**src/rtl/counter_load.sv**
```systemverilog
// Run-time-loadable down-counter: dn rises n+1 enabled cycles after a load.
// Define COUNTER_LOAD_PERIODIC_EN to add the per input and auto-reload mode.
module counter_load #(
  parameter int WIDTH = 8
) (
  input  logic             clk,
  input  logic             rst,
  input  logic             ld,
  input  logic [WIDTH-1:0] n,
  input  logic             en,
`ifdef COUNTER_LOAD_PERIODIC_EN
  input  logic             per,
`endif
  output logic             dn,
  output logic             busy,
  output logic [WIDTH-1:0] cnt
);

  logic [WIDTH-1:0] c_reg, c_next;
  logic             busy_reg, busy_next;
  logic             dn_reg, dn_next;
  logic             periodic;
  logic [WIDTH-1:0] period;

`ifdef COUNTER_LOAD_PERIODIC_EN
  logic [WIDTH-1:0] p_reg;

  assign periodic = per;
  assign period   = p_reg;

  always_ff @(posedge clk or posedge rst) begin
    if (rst) begin
      p_reg <= '0;
    end else if (ld) begin
      p_reg <= n;
    end
  end
`else
  assign periodic = 1'b0;
  assign period   = '0;
`endif

  always_comb begin
    c_next    = c_reg;
    busy_next = busy_reg;
    dn_next   = dn_reg;
    if (ld) begin
      c_next    = n;
      busy_next = 1'b1;
      dn_next   = 1'b0;
    end else if (busy_reg) begin
      // In RUN a periodic pulse always clears, even on a paused edge.
      dn_next = 1'b0;
      if (en) begin
        if (c_reg != '0) begin
          c_next = c_reg - WIDTH'(1);
        end else if (periodic) begin
          c_next  = period;
          dn_next = 1'b1;
        end else begin
          busy_next = 1'b0;
          dn_next   = 1'b1;
        end
      end
    end
  end

  always_ff @(posedge clk or posedge rst) begin
    if (rst) begin
      c_reg    <= '0;
      busy_reg <= 1'b0;
      dn_reg   <= 1'b0;
    end else begin
      c_reg    <= c_next;
      busy_reg <= busy_next;
      dn_reg   <= dn_next;
    end
  end

  assign cnt  = c_reg;
  assign busy = busy_reg;
  assign dn   = dn_reg;

endmodule
```
**config.mk**
```make
export PLATFORM = asap7
export DESIGN_NAME = counter_load
export DESIGN_NICKNAME = d
export VERILOG_FILES = /design/src/rtl/counter_load.sv
export SDC_FILE = /design/constraint.sdc
export NUM_CORES = 1
export LEC_CHECK = 0
export BUFFER_PORTS_ARGS = -buffer_cell BUFx2_ASAP7_75t_R
export CAP_MARGIN = 20
export CORE_MARGIN = 0.75
export CORE_UTILIZATION = 30
export CORNER = BC
export DETAILED_ROUTE_END_ITERATION = 8
export GPL_ROUTABILITY_DRIVEN = 0
export PLACE_DENSITY = 0.55
export SYNTH_ARGS = -nofsm -noshare
export SYNTH_HDL_FRONTEND = slang
export SYNTH_SLANG_ARGS = --single-unit
```
**constraint.sdc**
```tcl
# times in ps, capacitances in fF
create_clock -name clk -period 260 [get_ports clk]
set_clock_uncertainty 5 [all_clocks]
set_input_delay 78 -clock clk [delete_from_list [all_inputs] [get_ports clk]]
set_output_delay 78 -clock clk [all_outputs]
set_load 0.5 [all_outputs]
```
==> summary.md, run 1 <==
| Metric | Value |
|---|---|
| Max Clk Rate | `4730 MHz` |
| Largest cells by area after synthesis | `DFFASRHQNx1 39%, INVx1 6.7%, AND3x1 5.4%, OR3x1 5.4%, AO31x2 4.8%` |
| Initial core utilization | `31.8%` |
| Vias in the first global route | `734` |
| Post-route minimum period | `about 210 ps` |
| RSZ-0062 raised after global routing | `false` |
| Fraction of layout cells with a size suffix above 1 | `around 40%` |
| Crit path kind | `reg -> out` |
| Max Slew Vio Count | `0` |
| Setup Fix Bufs, Post-CTS | `0` |
| Skew-Pair Late Insertion Delay | `~30 ps` |
| Switching pwr | `0.0485 mW` |
| Hold Path Class | `reg -> reg` |
| Setup TNS | `0 ps` |
| Cts bufs inserted | `3` |
| Core ar. | `30.6 µm²` |
| Seq cells post-synth | `10` |
| Internal | `between 0.1 and 0.15 mW` |
| Post-synth top area share | `38.9%` |
| Static leakage | `between 6 and 7 nW` |
| Sw frac | `31.1%` |
| Status | `finished, final reports clean` |
| Ant. Diodes | `0` |
| Clk buf depth | `2` |
| Finish-stage setup viols | `0` |
| Most frequent cells in the layout | `24 x BUFx2, 15 x INVx1, 10 x DFFASRHQNx1, 10 x TIEHIx1` |
| Die H | `a little over 7 µm` |
| Reg clk slew, reported paths | `15 ps` |
| Final period util | `about four fifths` |
| Routed len/inst | `approximately 1.3 µm` |
| Initial DRC count | `10` |
| Worst EP arrival | `128 ps` |
| CTS Sinks | `10` |
| GRT Total Usage | `4.87%` |
| Maximum vdd drop | `0.00468 V` |
| Layout fillers | `between 150 and 200` |
| Comb pwr share | `approximately a quarter` |
| Max FFs per register | `8` |
| TritonRoute pass-1 iters | `3` |
| Worst Tran Pin Value | `64.9 ps` |
| Final hold viol count | `0` |
| Max-cap violations | `0` |
| Avg Inst Size Synth | `0.132 µm²` |
| Gr ovfl total | `0` |
| IO Count | `22` |
| H-Tree Depth | `1` |
| WL final | `190 µm` |
| Antenna-violating nets left | `0` |
| DR DRC count | `0` |
| Synth Instances | `74` |
| CTS root buffer | `BUFx2` |
| Vias per cell | `~5.3` |
| Die W | `approximately 7.2 µm` |
| Hold-fix buffers at CTS | `0` |
| Clock share of power | `~34%` |
| CP required | `177 ps` |
| Post-DP HPWL | `152 µm` |
| Synthesis-to-finish area growth | `34.3%` |
| Largest net degree at the start of global routing | `17` |
| Vias | `approximately 770` |
| Cell taking the most area after synthesis | `DFFASRHQNx1` |
| CP Launch Type | `register` |
| # resized after CTS | `0` |
| Crit end category | `primary output` |
| Synth Cell Area | `9.74 µm²` |
| PortBufs | `21` |
| Pwr dens | `between 10,000 and 15,000 nW/µm²` |
| Yosys warns | `1` |
| CTS tree | `built` |
| Slew HR | `79.7%` |
| Num rows | `20` |
| Commonest non-fill, non-tap cell in the layout | `BUFx2` |
| Crit-path max FO | `8` |
| Sequential area share after synthesis | `about two fifths` |
| Yosys cell types | `23` |
| Worst hold slack | `50.1 ps` |
| Net count, final | `119` |
| Register share of total power | `about 40%` |
| First-pass GRT wire length | `a little over 300 µm` |
| Die footprint | `around 52 µm²` |
kinds of logic after synthesis:
logic type / share of synthesized area [%]
compound gates: 23.5
other cells: 0.449
buf+inv: 8.23
flops: 38.9
simple gates: 28.9
metal layers:
layer	share of wire, %	GRT usage, %	vias up	routed length (µm)
M1	-	-	313	-
M4	9.5	2.23	9	18
M3	41	8.61	42	78
M6	0	0	0	0
M5	4.7	2.73	0	9
M2	44	10.5	403	83
M7	0	0	-	0
worst max-delay path, cell delays in order, from the launching register on:
cell and delay [ps]:
DFFASRHQNx1 59, INVx1 22, BUFx2 17
power by group through the flow:
stage | logic [mW] | registers [mW] | clock network, mW
floorplan | 0.0294 | 0.0616 | 0
global placement | 0.0409 | 0.0631 | 0
detailed placement | 0.0411 | 0.0630 | 0
CTS | 0.0412 | 0.0619 | 0.0539
global route | 0.0432 | 0.0627 | 0.0561
finish | 0.0408 | 0.0620 | 0.0530
cells in the mapped netlist:
library cell,instances
INVx1,15
DFFASRHQNx1,10
AND3x1,6
OR3x1,6
AND2x2,5
AO21x1,4
OA21x2,4
OR4x1,3
AND4x1,2
AND4x2,2
AO31x2,2
AOI211x1,2
BUFx2,2
NAND2x1,2
AND5x1,1
AO211x2,1
AOI22x1,1
NOR2x1,1
OA211x2,1
OA31x2,1
OR2x2,1
OR5x1,1
TIEHIx1,1
path summary, 6_finish.rpt:
check | slack, ps | depth (start not counted) | startpoint | endpoint
min in group asynchronous | 55 | 2 | rst | cnt[0]$_DFFE_PP0P_
hold reg to reg | 50 | 2 | cnt[7]$_DFFE_PP0P_ | cnt[7]$_DFFE_PP0P_
setup / recovery | 49 | 2 | cnt[0]$_DFFE_PP0P_ | cnt[0]
max in group asynchronous | 183 | 2 | rst | cnt[5]$_DFFE_PP0P_
setup reg to reg | 70 | 4 | cnt[0]$_DFFE_PP0P_ | cnt[6]$_DFFE_PP0P_
hold / removal | 50 | 2 | cnt[7]$_DFFE_PP0P_ | cnt[7]$_DFFE_PP0P_
through the flow:
step	util, %	power [mW]	cells	cell area [µm²]	setup slack (ps)
final	42.7	0.156	146	13.1	48.8
after global routing	42.7	0.162	146	13.1	43.6
after CTS	42.7	0.157	146	13.1	49.0
after detailed placement	41.4	0.104	142	12.7	46.7
after global placement	41.4	0.104	142	12.7	49.0
after floorplan	-	0.0910	83	10.1	74.9
cell type report:
type	instances	area, µm²	share of cell area [%]
clock buffers	4	0.394	3.01
inverters	15	0.656	5.02
multi-input cells	46	5.10	39.0
flip-flops and latches	10	3.79	29.0
well taps	40	1.17	8.92
tie cells	10	0.437	3.34
repair buffers	21	1.53	11.7
(Power assumes the default switching activity.)
==> inputs of run 2 (changes only) <==
--- a/config.mk
+++ b/config.mk
@@ -12,7 +12,7 @@
 export CORNER = BC
 export DETAILED_ROUTE_END_ITERATION = 8
 export GPL_ROUTABILITY_DRIVEN = 0
-export PLACE_DENSITY = 0.55
+export PLACE_DENSITY = 0.57
 export SYNTH_ARGS = -nofsm -noshare
 export SYNTH_HDL_FRONTEND = slang
 export SYNTH_SLANG_ARGS = --single-unit
==> constraint.sdc (replaced) <==
# times in ps, capacitances in fF
create_clock -name clk -period 180 [get_ports clk]
set_clock_uncertainty 5 [all_clocks]
set_input_delay 54 -clock clk [delete_from_list [all_inputs] [get_ports clk]]
set_output_delay 54 -clock clk [all_outputs]
set_load 0.5 [all_outputs]
==> summary.md, run 2 (synthesis gave the netlist of run 1 again) <==
| Metric | Value |
|---|---|
| Final period util | `97.7%` |
| Clk buf depth | `2` |
| GRT Total Usage | `between 5 and 6%` |
| Die W | `7.20 µm` |
| Post-route cell area | `14.8 µm²` |
| H-Tree Depth | `1` |
| CP Launch Type | `register` |
| CP cell instances | `BUFx3 -> INVx3 -> BUFx3` |
| Initial core utilization | `a little under a third` |
| Crit path kind | `reg -> out` |
| Pre-CTS WS | `1.01 ps` |
| TritonRoute pass-1 iters | `2` |
| Worst Setup SP | `cnt[1]$_DFFE_PP0P_` |
| Max Clk Rate | `5680 MHz` |
| Cell repeated most along the worst path | `BUFx3` |
| Slowest cell delay on critical path | `47 ps` |
| PortBufs | `21` |
| CTS Sinks | `10` |
| Initial DRC count | `7` |
| Hold_sp | `n[7]` |
| Crit-path max FO | `4` |
| Maximum vdd drop | `roughly 0.007 V` |
| Cts bufs inserted | `3` |
| Crit end category | `primary output` |
| Cell family with most CP delay | `flip-flops` |
| Layout fillers | `173` |
| Reg2reg start | `cnt[3]$_DFFE_PP0P_` |
| CTS tree | `built` |
| First-pass GRT wire length | `roughly 350 µm` |
| Worst hold slack | `31.0 ps` |
| Die H | `7.20 µm` |
| Core ar. | `between 30 and 40 µm²` |
| Skew-Pair Late Insertion Delay | `30 ps` |
| Die footprint | `51.8 µm²` |
| Post-route minimum period | `176 ps` |
| Final setup margin | `just over 4 ps` |
| PnR Total Power | `0.250 mW` |
| Vias in the first global route | `859` |
| Final hold viol count | `0` |
| Hold-fix buffers at CTS | `0` |
| Final core utilization | `between 40% and 50%` |
| Max Slew Vio Count | `0` |
| Worst Tran Pin Value | `63.5 ps` |
| Reg clk slew, reported paths | `15 ps` |
| FF/Latch Area | `around 3.8 µm²` |
| Gr ovfl total | `0` |
| Area of the multi-input gates | `5.28 µm²` |
| Max-cap violations | `0` |
| Vias per cell | `about 5.2` |
| Vias | `831` |
| CTS root buffer | `BUFx2` |
| Post-DP HPWL | `168 µm` |
| Max FFs per register | `8` |
| Routed len/inst | `1.34 µm` |
| Largest net degree at the start of global routing | `15` |
| Num rows | `20` |
| Hold Path Class | `in -> reg` |
| Status | `finished, final reports clean` |
| Slew HR | `between 80% and 90%` |
| Fraction of layout cells with a size suffix above 1 | `51.2%` |
| CP required | `approximately 120 ps` |
| Synthesis-to-finish area growth | `51.7%` |
| DP Area | `13.8 µm²` |
| Most frequent cells in the layout | `23 x BUFx2, 14 x BUFx3, 11 x INVx1` |
| WL final | `216 µm` |
| Slowest cell on the critical path | `DFFASRHQNx1` |
| Worst EP arrival | `117 ps` |
| Static leakage | `7.35 nW` |
| Ant. Diodes | `0` |
| Finish-stage setup viols | `0` |
| Commonest non-fill, non-tap cell in the layout | `BUFx2` |
| Pwr dens | `17,000 nW/µm²` |
| IO Count | `22` |
| Net count, final | `134` |
| DR DRC count | `0` |
| Antenna-violating nets left | `0` |
| CP bufs+invs | `3` |
## run 2: layer usage
| layer | wire [µm] | up-vias | track usage (%) |
|---|---|---|---|
| M1 | - | 343 | - |
| M2 | 95 | 445 | 12.7 |
| M3 | 99 | 36 | 10.6 |
| M4 | 15 | 7 | 1.16 |
| M5 | 7 | 0 | 2.47 |
| M6 | 0 | 0 | 0 |
| M7 | 0 | - | 0 |
## run 2: final cells by class
| type | instances | area share (%) |
|---|---|---|
| clock buffer | 4 | 2.67 |
| inverter | 15 | 4.94 |
| multi-input combinational | 46 | 35.7 |
| sequential | 10 | 25.7 |
| tap | 40 | 7.90 |
| tie | 10 | 2.96 |
| timing repair buffer | 36 | 20.1 |
## run 2: timing repair
| action | in CTS | in global routing |
|---|---|---|
| resized for setup | 2 | 4 |
| endpoints found under the setup margin | 4 | 4 |
| setup buffers | 3 | 2 |
| pin swaps | 0 | 1 |
## run 2: final timing paths
kind / to / slack [ps] / cells after the start
max in group asynchronous: cnt[1]$_DFFE_PP0P_ / 127 / 2
min: cnt[7]$_DFFE_PP0P_ / 31 / 2
min reg2reg: cnt[7]$_DFFE_PP0P_ / 48 / 2
min in group asynchronous: cnt[0]$_DFFE_PP0P_ / 31 / 2
max reg2reg: cnt[6]$_DFFE_PP0P_ / 9 / 4
max: cnt[1] / 4 / 3
## run 2: where the power goes
part / switching, mW / internal (mW) / total, mW / leakage (nW)
registers: 0.00646 / 0.0767 / 0.0832 / 1.18
logic: 0.0407 / 0.0485 / 0.0893 / 5.88
clock network: 0.0309 / 0.0472 / 0.0780 / 0.283
total: 0.0780 / 0.172 / 0.250 / 7.35
## run 2: per-stage QoR
step	setup TNS, ps	cells
6_report	0	161
5_1_grt	-0.150	161
4_1_cts	0	159
3_5_place_dp	0	152
3_3_place_gp	0	152
2_1_floorplan	0	83
==> inputs of run 3 (changes only) <==
--- a/config.mk
+++ b/config.mk
@@ -5,14 +5,16 @@
 export SDC_FILE = /design/constraint.sdc
 export NUM_CORES = 1
 export LEC_CHECK = 0
+export ABC_AREA = 1
 export BUFFER_PORTS_ARGS = -buffer_cell BUFx2_ASAP7_75t_R
 export CAP_MARGIN = 20
 export CORE_MARGIN = 0.75
 export CORE_UTILIZATION = 30
 export CORNER = BC
+export CTS_CLUSTER_DIAMETER = 50
 export DETAILED_ROUTE_END_ITERATION = 8
 export GPL_ROUTABILITY_DRIVEN = 0
-export PLACE_DENSITY = 0.57
+export PLACE_DENSITY = 0.56
 export SYNTH_ARGS = -nofsm -noshare
 export SYNTH_HDL_FRONTEND = slang
 export SYNTH_SLANG_ARGS = --single-unit
==> summary.md, run 3 <==
| Metric | Value |
|---|---|
| Status | `finished, final reports clean` |
| CTS Sinks | `10` |
| Yosys cell types | `20` |
| RSZ-0062 raised after global routing | `false` |
| Max Clk Rate | `5730 MHz` |
| Finish-stage setup viols | `0` |
| Most used DFF post-synth | `DFFASRHQNx1` |
| Post-synth top area share | `approximately 33%` |
| Fraction of layout cells with a size suffix above 1 | `44.1%` |
| Core ar. | `36.2 µm²` |
| Cts bufs inserted | `3` |
| Synth async-reset ratio | `100%` |
| Pre-CTS WS | `6.75 ps` |
| Crit-path max FO | `2` |
| Non-filler cells, final | `189` |
| Final period util | `96.9%` |
| Seq cells post-synth | `10` |
| Crit path kind | `reg -> out` |
| Clk buf depth | `2` |
| Yosys warns | `1` |
| Setup slack, reg-to-reg | `between 7 and 8 ps` |
| Static leakage | `8.74 nW` |
| Reg2Reg Depth | `8` |
| Post-route minimum period | `174 ps` |
| H-Tree Depth | `1` |
| Die H | `about 7.6 µm` |
| Final hold viol count | `0` |
| DP Area | `between 15 and 20 µm²` |
| Vias | `911` |
| Skew-Pair Late Insertion Delay | `~30 ps` |
| Initial core utilization | `31.3%` |
| First-pass GRT wire length | `between 300 and 400 µm` |
| Hold-fix buffers at CTS | `0` |
| PortBufs | `21` |
| CP Launch Type | `register` |
| Reg2reg end | `cnt[7]$_DFFE_PP0P_` |
| Vias per cell | `4.82` |
| Hold Path Class | `in -> async` |
| Net count, final | `158` |
| Post-route cell area | `approximately 17 µm²` |
| Max Slew Vio Count | `0` |
| Antenna-violating nets left | `0` |
| Post-DP HPWL | `183 µm` |
| Max-cap violations | `0` |
| Routed len/inst | `between 1 and 1.5 µm` |
| Setup TNS | `0 ps` |
| Most used standard cell by instance count after synthesis | `INVx1` |
| Ant. Diodes | `0` |
| Largest cells by area after synthesis | `DFFASRHQNx1 33%, OAI21x1 11%, AOI21x1 9.3%, NAND2x1 9.3%, INVx1 7.3%` |
| DR DRC count | `0` |
| Dpl cells | `~180` |
| Worst EP arrival | `115 ps` |
| Synthesis-to-finish area growth | `45.5%` |
| Most frequent cells in the layout | `24 x BUFx2, 17 x INVx1, 16 x BUFx3` |
| Max FFs per register | `8` |
| Largest net degree at the start of global routing | `11` |
| Final setup margin | `5.56 ps` |
| Final core utilization | `a little under half` |
| GRT Total Usage | `under 10%` |
| Synth Instances | `between 90 and 100` |
| CTS root buffer | `BUFx2` |
| CTS tree | `built` |
| Reg2reg start | `cnt[5]$_DFFE_PP0P_` |
| IO Count | `22` |
| Num rows | `22` |
| Synth Cell Area | `around 11 µm²` |
| Reg clk slew, reported paths | `16 ps` |
| WL final | `about 220 µm` |
| Pwr dens | `18,600 nW/µm²` |
| Crit end category | `primary output` |
| Worst Tran Pin Value | `65.3 ps` |
| Synth top cells by count | `19 x INVx1, 12 x NAND2x1, 11 x OAI21x1, 10 x DFFASRHQNx1, 9 x AOI21x1` |
| Die footprint | `58.5 µm²` |
| Gr ovfl total | `0` |
| Die W | `about 7.6 µm` |
| Vias in the first global route | `911` |
| Sequential area share after synthesis | `33.4%` |
| Cell taking the most area after synthesis | `DFFASRHQNx1` |
| Initial DRC count | `9` |
| Maximum vdd drop | `between 0.004 and 0.005 V` |
| Slew HR | `79.6%` |
| CP required | `121 ps` |
| Commonest non-fill, non-tap cell in the layout | `BUFx2` |
| TritonRoute pass-1 iters | `2` |
| Avg Inst Size Synth | `0.119 µm²` |
## run 3: per-stage QoR
step                      hold WS [ps]  total power [mW]
final                             31.4             0.308
after CTS                         31.7             0.300
after global routing              31.7             0.322
after global placement            47.7             0.218
after detailed placement          47.1             0.219
after floorplan                   37.1             0.178
## run 3: worst max-delay path, stage by stage, from the launching register on
cell         delay [ps]
DFFASRHQNx1          50
BUFx3                18
INVx1                 5
BUFx2                12
## run 3: kinds of logic after synthesis
group	count (synthesis)	share of synthesized area, %
compound gates	26	25.7
xor+xnor	1	1.41
other cells	1	0.386
flops	10	33.4
simple gates	36	30.3
buf+inv	21	8.74
## run 3: worst max path at each step
stage | startpoint | endpoint | slack, ps
2_1_floorplan | cnt[0]$_DFFE_PP0P_ | cnt[6]$_DFFE_PP0P_ | -10
3_3_place_gp | en | cnt[3]$_DFFE_PP0P_ | 6
3_5_place_dp | cnt[4]$_DFFE_PP0P_ | cnt[3]$_DFFE_PP0P_ | 7
4_1_cts | cnt[0]$_DFFE_PP0P_ | cnt[0] | 0.1
5_1_grt | cnt[5]$_DFFE_PP0P_ | cnt[3]$_DFFE_PP0P_ | 0.2
6_report | cnt[1]$_DFFE_PP0P_ | cnt[1] | 6
## run 3: timing repair
action,4_1_cts,5_1_grt
endpoints found under the setup margin,2,10
setup buffers,2,5
gates resized for setup,0,2
pin swaps,0,0
## run 3: routing by layer
layer / vias up / GRT usage (%) / wire length, µm
M7: - / 0 / 0
M6: 0 / 0 / 0
M5: 0 / 2.35 / 9
M4: 12 / 2.37 / 17
M3: 33 / 9.46 / 103
M2: 485 / 11.0 / 90
M1: 381 / - / -
## run 3: power breakdown
group	internal, mW	total [mW]	switching (mW)
clock	0.0471	0.0784	0.0313
sequential	0.0804	0.0895	0.00915
combinational	0.0688	0.140	0.0710
## run 3: final cells by class
cell class | count | area [µm²]
tie cells | 10 | 0.437
repair buffers | 38 | 3.08
multi-input cells | 63 | 6.58
clock buffers | 4 | 0.394
fillers | 219 | 19.7
flip-flops and latches | 10 | 3.79
inverters | 20 | 0.948
well taps | 44 | 1.28
